**src/rtl/cpu_pkg.sv**
```systemverilog
// cpu_pkg: shared constants and types for the 16-bit pipelined CPU.
package cpu_pkg;
  localparam logic [3:0]  HLT_OPCODE = 4'hF;
  localparam logic [15:0] NOP_INSTR  = 16'h0000;
  localparam logic [15:0] RESET_PC   = 16'h0000;
  typedef enum logic [0:0] {RUN = 1'b0, HALTED = 1'b1} fetch_state_e;
  typedef struct packed {
    logic [15:0] pc;
    logic [15:0] instr;
    logic        valid;
  } if_id_t;
  localparam if_id_t IF_ID_BUBBLE = '{pc: 16'h0000, instr: NOP_INSTR, valid: 1'b0};
endpackage

```
**src/rtl/fetch_stage.sv**
```systemverilog
// fetch_stage: PC, instruction-memory read port and IF/ID register with stall, redirect and halt.
module fetch_stage
  import cpu_pkg::*;
(
  input  logic        clk,
  input  logic        rst_n,
  input  logic        stall_i,
  input  logic        redirect_i,
  input  logic [15:0] redirect_pc_i,
  output logic [15:0] im_addr_o,
  output logic        im_rd_en_o,
  input  logic [15:0] im_instr_i,
  output logic [15:0] if_id_pc_o,
  output logic [15:0] if_id_instr_o,
  output logic        if_id_valid_o,
  output logic        halted_o
);
  logic [15:0]  pc;
  logic [15:0]  pc_next;
  if_id_t       if_id;
  fetch_state_e state;
  logic         is_hlt;
  assign pc_next       = pc + 16'd1;
  assign is_hlt        = im_instr_i[15:12] == HLT_OPCODE;
  assign im_addr_o     = pc;
  assign im_rd_en_o    = (state == RUN) && !stall_i;
  assign if_id_pc_o    = if_id.pc;
  assign if_id_instr_o = if_id.instr;
  assign if_id_valid_o = if_id.valid;
  assign halted_o      = state == HALTED;
  // Redirect beats stall; halt detection only applies to real fetches in RUN.
  always_ff @(posedge clk or negedge rst_n) begin
    if (!rst_n) begin
      pc    <= RESET_PC;
      if_id <= IF_ID_BUBBLE;
      state <= RUN;
    end else if (redirect_i) begin
      pc    <= redirect_pc_i;
      if_id <= IF_ID_BUBBLE;
      state <= RUN;
    end else if (!stall_i) begin
      if (state == RUN) begin
        if_id <= '{pc: pc_next, instr: im_instr_i, valid: 1'b1};
        if (is_hlt) state <= HALTED;
        else pc <= pc_next;
      end else begin
        if_id <= IF_ID_BUBBLE;
      end
    end
  end
endmodule

```
**config.mk**
```make
export PLATFORM = asap7
export DESIGN_NAME = fetch_stage
export DESIGN_NICKNAME = d
export VERILOG_FILES = /design/src/rtl/cpu_pkg.sv /design/src/rtl/fetch_stage.sv
export SDC_FILE = /design/constraint.sdc
export NUM_CORES = 1
export LEC_CHECK = 0
export BUFFER_PORTS_ARGS = -buffer_cell BUFx2_ASAP7_75t_R
export CORE_AREA = 1 1 11.7 11.9
export CORNER = WC
export CTS_CLUSTER_DIAMETER = 10
export DETAILED_ROUTE_END_ITERATION = 6
export DIE_AREA = 0 0 12.7 12.9
export GPL_TIMING_DRIVEN = 0
export SETUP_SLACK_MARGIN = 40.0
export SYNTH_ARGS = -nofsm -noshare
export SYNTH_HDL_FRONTEND = slang
export SYNTH_SLANG_ARGS = --single-unit
```
**constraint.sdc**
```tcl
# times in ps, capacitances in fF
create_clock -name clk -period 920 [get_ports clk]
set_clock_uncertainty 15 [all_clocks]
set_input_delay 46 -clock clk [delete_from_list [all_inputs] [get_ports clk]]
set_output_delay 46 -clock clk [all_outputs]
set_load 5 [all_outputs]
```
==> results of run 1 <==
## flip-flops by register name (all words and copies together) (netlist names)
register	flops
if_id_instr_o	16
if_id_pc_o	16
im_addr_o	16
halted_o	1
if_id_valid_o	1
## final timing paths
kind                                      startpoint  slack, ps                      endpoint  cells past startpoint
setup / recovery            im_addr_o[1]$_DFFE_PN0P_        413    if_id_pc_o[11]$_DFFE_PN0P_                      6
setup reg to reg            im_addr_o[1]$_DFFE_PN0P_        413    if_id_pc_o[11]$_DFFE_PN0P_                      6
min in group clk                    redirect_pc_i[2]          8      im_addr_o[2]$_DFFE_PN0P_                      3
max in group asynchronous                      rst_n        805  if_id_instr_o[2]$_DFFE_PN0P_                      4
hold / removal                                 rst_n          2    if_id_pc_o[12]$_DFFE_PN0P_                      4
hold reg to reg            if_id_valid_o$_DFFE_PN0P_         88     if_id_valid_o$_DFFE_PN0P_                      2
## through the flow
stage,total power [mW],hold WS [ps],instances
after floorplan,0.0726,2.75,347
after global placement,0.0831,77.2,512
after detailed placement,0.0836,53.0,513
after CTS,0.117,0.141,551
after global routing,0.120,2.66,552
final,0.116,2.40,552
## critical path: stages (launching register included)
cell         delay [ps]
DFFASRHQNx1         134
OR5x1                96
BUFx2                58
OR4x1                88
NAND2x1              25
AO32x1               38
BUFx2                27
## per-layer routing
layer	global-route usage (%)	part of all wire [%]	vias up	wire length [microns]
M4	3.20	9.9	46	99
M7	0	0	-	0
M6	0	0	0	0
M1	-	-	1286	-
M5	1.67	3.2	0	32
M3	15.1	48	214	480
M2	16.3	39	1838	390
## power by group through the flow
stage	Clock (mW)	Combinational, mW	Sequential (mW)
global route	0.0335	0.0426	0.0439
finish	0.0320	0.0405	0.0437
detailed placement	0	0.0389	0.0447
floorplan	0	0.0283	0.0443
CTS	0.0323	0.0407	0.0437
global placement	0	0.0383	0.0448
## area by class of cell
type                       instances  area, sq um  area share (%)
buffer                            52         3.95            7.16
timing repair buffer             117         8.79            15.9
tie                               50         2.19            3.96
tap                               80         2.33            4.22
multi-input combinational        141         15.6            28.3
clock inverter                     1       0.0729           0.132
clock buffer                       7        0.919            1.66
inverter                          54         2.36            4.28
sequential                        50         19.0            34.3
## timing repair
action / in CTS / in global routing
hold buffers: 30 / 1
hold endpoints to repair: 50 / 1
setup buffers: 0 / 0
## Yosys cell counts
cell,instances
AO22x1,3
NOR3x1,2
OAI21x1,4
NAND2x1,12
NOR2x1,5
AO221x1,2
OR2x2,6
AO21x1,14
TIEHIx1,1
DFFASRHQNx1,50
AND4x1,2
OA211x2,4
INVx1,54
XNOR2x2,5
BUFx3,1
BUFx2,49
AO31x2,6
AND2x2,13
OR3x1,7
BUFx6f,2
OA22x2,2
AND3x1,6
XOR2x2,1
OR4x1,10
AO32x1,30
OR5x1,7
## cell families after synthesis
| logic type | Yosys count | share of synthesized area (%) |
|---|---|---|
| compound gates | 65 | 19.6 |
| xor+xnor | 6 | 2.35 |
| buf+inv | 106 | 15.4 |
| flops | 50 | 46.3 |
| other cells | 1 | 0.107 |
| simple gates | 70 | 16.2 |
==> results.toml, run 1 <==
[routing]
via_per_inst = 6.13
dr.pass1.iters = 4
drt_wl_total_microns = 1000
antenna_left = 0
num_vias = 3384
drt_iter0_markers = 107
drcViolationCount = 0
post_drt_wl_per_cell_microns = 1.82

[grt]
grtUsageTotal_pct = 7.40
grt_pass1_vias = 3200
grt_pass1_wl_microns = 1560
overflow = 0
grt_max_degree = 28

[place]
gp_congestion = 0.545
dp_hpwl_microns = 743
dpl-instance-area_sq_um = 52.0
port_buffers = 85
place_ws_ps = 421

[hold_path]
hold_path_class = "in2async"

[power_and_ir_drop]
intPower_mw = 0.0735
p_leak_nw = 527
combPwrFrac_pct = 34.9
peakVddDrop_v = 0.000805
power.switching_mw = 0.0422
seqPwrFrac_pct = 37.6
p_clk_share_pct = 27.6
power_density_nw_per_um2 = 2100
swShare_pct = 36.3

[cells_and_area]
syn2layout_area_growth_pct = 34.8
post-route-util_pct = 48.1
fillCellCount = 629
final_area_sq_um = 55.2
n_antenna_cell = 0
drive_gt1_share_pct = 45.3
mostFrequentLayoutCell = "BUFx2"
nets = 507
layout_common_cells = "BUFx2 (164), INVx1 (54), DFFASRHQNx1 (50), TIEHIx1 (50), AO32x1 (30)"

[floorplanning]
start_util_pct = 35.6
die_height_microns = 12.9
floorplan.rows = 40
core_sq_um = 115
dieArea_sq_um = 164
io_pins = 87
die_width_microns = 12.7

[synth]
yosysSeqAreaShare_pct = 46.3
ys_seq_elements = 50
synth.top_cell.area_share_pct = 46.3
yosysTopAreaCell = "DFFASRHQNx1"
syn_avg_cell_area_sq_um = 0.137
yosysWarningCount = 1
ys_types = 26
synthTopCellsByArea = "DFFASRHQNx1 (46%), BUFx2 (8.7%), AO32x1 (8.5%)"
netlist_area_sq_um = 41.0
synthesis.instances = 298

[timing]
tightest_slew_ps = 163
drv_slew = 0
relSlewSlack_pct = 49.0
setup_ws_ps = 413
fin_crit_sh_pct = 55.2
finalSetupViolations = 0
hold_viol = 0
post-route-min-period_ps = 507
setup-tns-final_ps = 0
rsz0062_at_grt = "no"
fmax_mhz = 1970

[clocking]
clk_latency_ps = 85
cts_sinks = 50
cts_resized = 0
numCtsBuffers = 5
cts.reportedPaths.clkPinSlew_ps = 44
cts-root-buf = "BUFx4"
cts_tree = "built"
clockBufferDepth = 2
htree_levels = 2

[worst_setup_path]
worstPathMaxFanout = 10
critPathLaunchType = "flop"
crit_path_end_kind = "flop"
worstPathArrival_ps = 551
required_ps = 964
critPathKind = "reg2reg"

[status]
status = "completed"

[job]
cap_violations = 0
(Power assumes the default switching activity.)
==> inputs of run 2 (changes only) <==
==> constraint.sdc (replaced) <==
# times in ps, capacitances in fF
create_clock -name clk -period 500 [get_ports clk]
set_clock_uncertainty 15 [all_clocks]
set_input_delay 25 -clock clk [delete_from_list [all_inputs] [get_ports clk]]
set_output_delay 25 -clock clk [all_outputs]
set_load 5 [all_outputs]
==> run 2 against run 1 <==
- clock power rose by 62%
- first-iteration DRC count fell by 13%
- sequential cell count did not move
- clock-buffer cell count fell by 1
- design area rose by 6.0%
- critical path type unchanged
- via count rose by 9.1%
- cell count rose by 8.0%
- critical path depth did not move
- sequential share of layout area fell by 1.9 points
- utilization rose by 2.9 points
- die area did not move
==> results.toml, run 2 (synthesis results as in run 1) <==
[timing]
drv_slew = 0
post-route-min-period_ps = 469
fin_crit_sh_pct = 93.7
rsz0062_at_grt = "yes"
setup-tns-final_ps = 0
finalSetupViolations = 0
relSlewSlack_pct = 46.1
fmax_mhz = 2130
hold_viol = 0
tightest_slew_ps = 172

[worst_setup_path]
cp_top_family = "simple AND/OR/NAND/NOR gates"
reg2reg_depth = 6
critPathKind = "reg2reg"
worstPathArrival_ps = 538
crit_path_end_kind = "flop"
r2r_setup_slack_ps = 31
r2r-end = "im_addr_o[14]$_DFFE_PN0P_"
critPathBufInv = 2
critPathLaunchType = "flop"
required_ps = 569
crit_path_max_incr_delay_ps = 99
cp_slowest_cell = "DFFASRHQNx1"
worstPathMaxFanout = 4
startpoint = "im_addr_o[0]$_DFFE_PN0P_"
crit_chain = "BUFx6f, OR5x1, OR4x1, OR5x1, OA211x2, BUFx6f"
r2r_start = "im_addr_o[0]$_DFFE_PN0P_"

[clocking]
clk_latency_ps = 85
cts.reportedPaths.clkPinSlew_ps = 45
cts_tree = "built"
htree_levels = 2
numCtsBuffers = 5
clockBufferDepth = 2
cts_sinks = 50
cts-root-buf = "BUFx4"

[cells_and_area]
drive_gt1_share_pct = 50.2
syn2layout_area_growth_pct = 42.9
n_antenna_cell = 0
mostFrequentLayoutCell = "BUFx2"
nets = 551
layout_common_cells = "BUFx2 (202), INVx1 (53), DFFASRHQNx1 (50), TIEHIx1 (50), AO32x1 (30)"

[hold_path]
hold_path_class = "in2async"

[floorplanning]
die_height_microns = 12.9
core_sq_um = 115
start_util_pct = 35.6
floorplan.rows = 40
die_width_microns = 12.7
dieArea_sq_um = 164
io_pins = 87

[grt]
overflow = 0
grt_pass1_vias = 3542
grtUsageTotal_pct = 7.82
grt_max_degree = 27
grt_pass1_wl_microns = 1670

[routing]
drcViolationCount = 0
drt_wl_total_microns = 1050
num_vias = 3693
drt_iter0_markers = 93
dr.pass1.iters = 4
antenna_left = 0
post_drt_wl_per_cell_microns = 1.76
via_per_inst = 6.20

[place]
gp_congestion = 0.549
dp_hpwl_microns = 753
port_buffers = 85

[status]
status = "completed"

[power_and_ir_drop]
p_leak_nw = 581
design_power_total_mw = 0.211
peakVddDrop_v = 0.00160
power_density_nw_per_um2 = 3610

[job]
cap_violations = 0
## run 2: cell count changes in the layout (fill, tap and decap cells not counted)
cell,change
BUFx2,+38
BUFx3,+3
BUFx6f,+3
BUFx10,-2
BUFx8,+1
INVx1,-1
INVx2,+1
INVx3,+1
## run 2: what timing repair did
item	4_1_cts	5_1_grt
pin swaps	6	7
hold buffers	54	6
endpoints found under the setup margin	14	14
hold endpoints to repair	56	6
setup buffers	12	3
resized for setup	4	0
## run 2: metrics by stage
stage                     setup slack [ps]  instances  instance area (sq um)  utilization (%)  hold slack (ps)
after floorplan                       35.3        347                   43.1                -            -18.2
after global placement                6.04        512                   51.6             44.9             57.3
after detailed placement              6.00        513                   52.0             45.2             32.7
after CTS                             23.6        587                   57.9             50.4            0.303
after global routing                  24.1        596                   58.5             51.0            0.433
final                                 31.4        596                   58.5             51.0             3.49
## run 2: routing by layer
metal / part of all wire, % / routed length [microns] / GRT usage, % / vias to the layer above
M7: 0 / 0 / 0 / -
M6: 0 / 0 / 0 / 0
M5: 4.7 / 49 / 2.32 / 2
M4: 11 / 112 / 2.93 / 57
M3: 48 / 509 / 16.5 / 264
M2: 36 / 378 / 16.4 / 1996
M1: - / - / - / 1374
## run 2: how the worst max path moves through the flow
stage / endpoint / slack (ps) / cells past startpoint
floorplan: im_addr_o[14]$_DFFE_PN0P_ / 35 / 5
global placement: im_addr_o[14]$_DFFE_PN0P_ / 6 / 5
global route: im_addr_o[14]$_DFFE_PN0P_ / 24 / 6
finish: im_addr_o[14]$_DFFE_PN0P_ / 31 / 6
detailed placement: if_id_pc_o[11]$_DFFE_PN0P_ / 6 / 6
CTS: im_addr_o[14]$_DFFE_PN0P_ / 24 / 6
## run 2: final cells by class
class                           count  area (sq um)
Multi-Input combinational cell    141          15.6
Timing Repair Buffer              161          12.2
Clock inverter                      2         0.146
Inverter                           54          2.38
Tie cell                           50          2.19
Sequential cell                    50          19.0
Fill cell                         642          56.4
Buffer                             52          4.04
Tap cell                           80          2.33
Clock buffer                        6         0.685
## run 2: power by group
part / switching, mW / internal (mW) / total (mW)
Clock: 0.0309 / 0.0209 / 0.0518
Combinational: 0.0437 / 0.0366 / 0.0807
Sequential: 0.00449 / 0.0744 / 0.0790
## run 2: worst reg2reg max path: stages (launching register included)
cell         delay, ps
DFFASRHQNx1         99
BUFx6f              34
OR5x1               79
OR4x1               82
OR5x1               75
OA211x2             57
BUFx6f              27
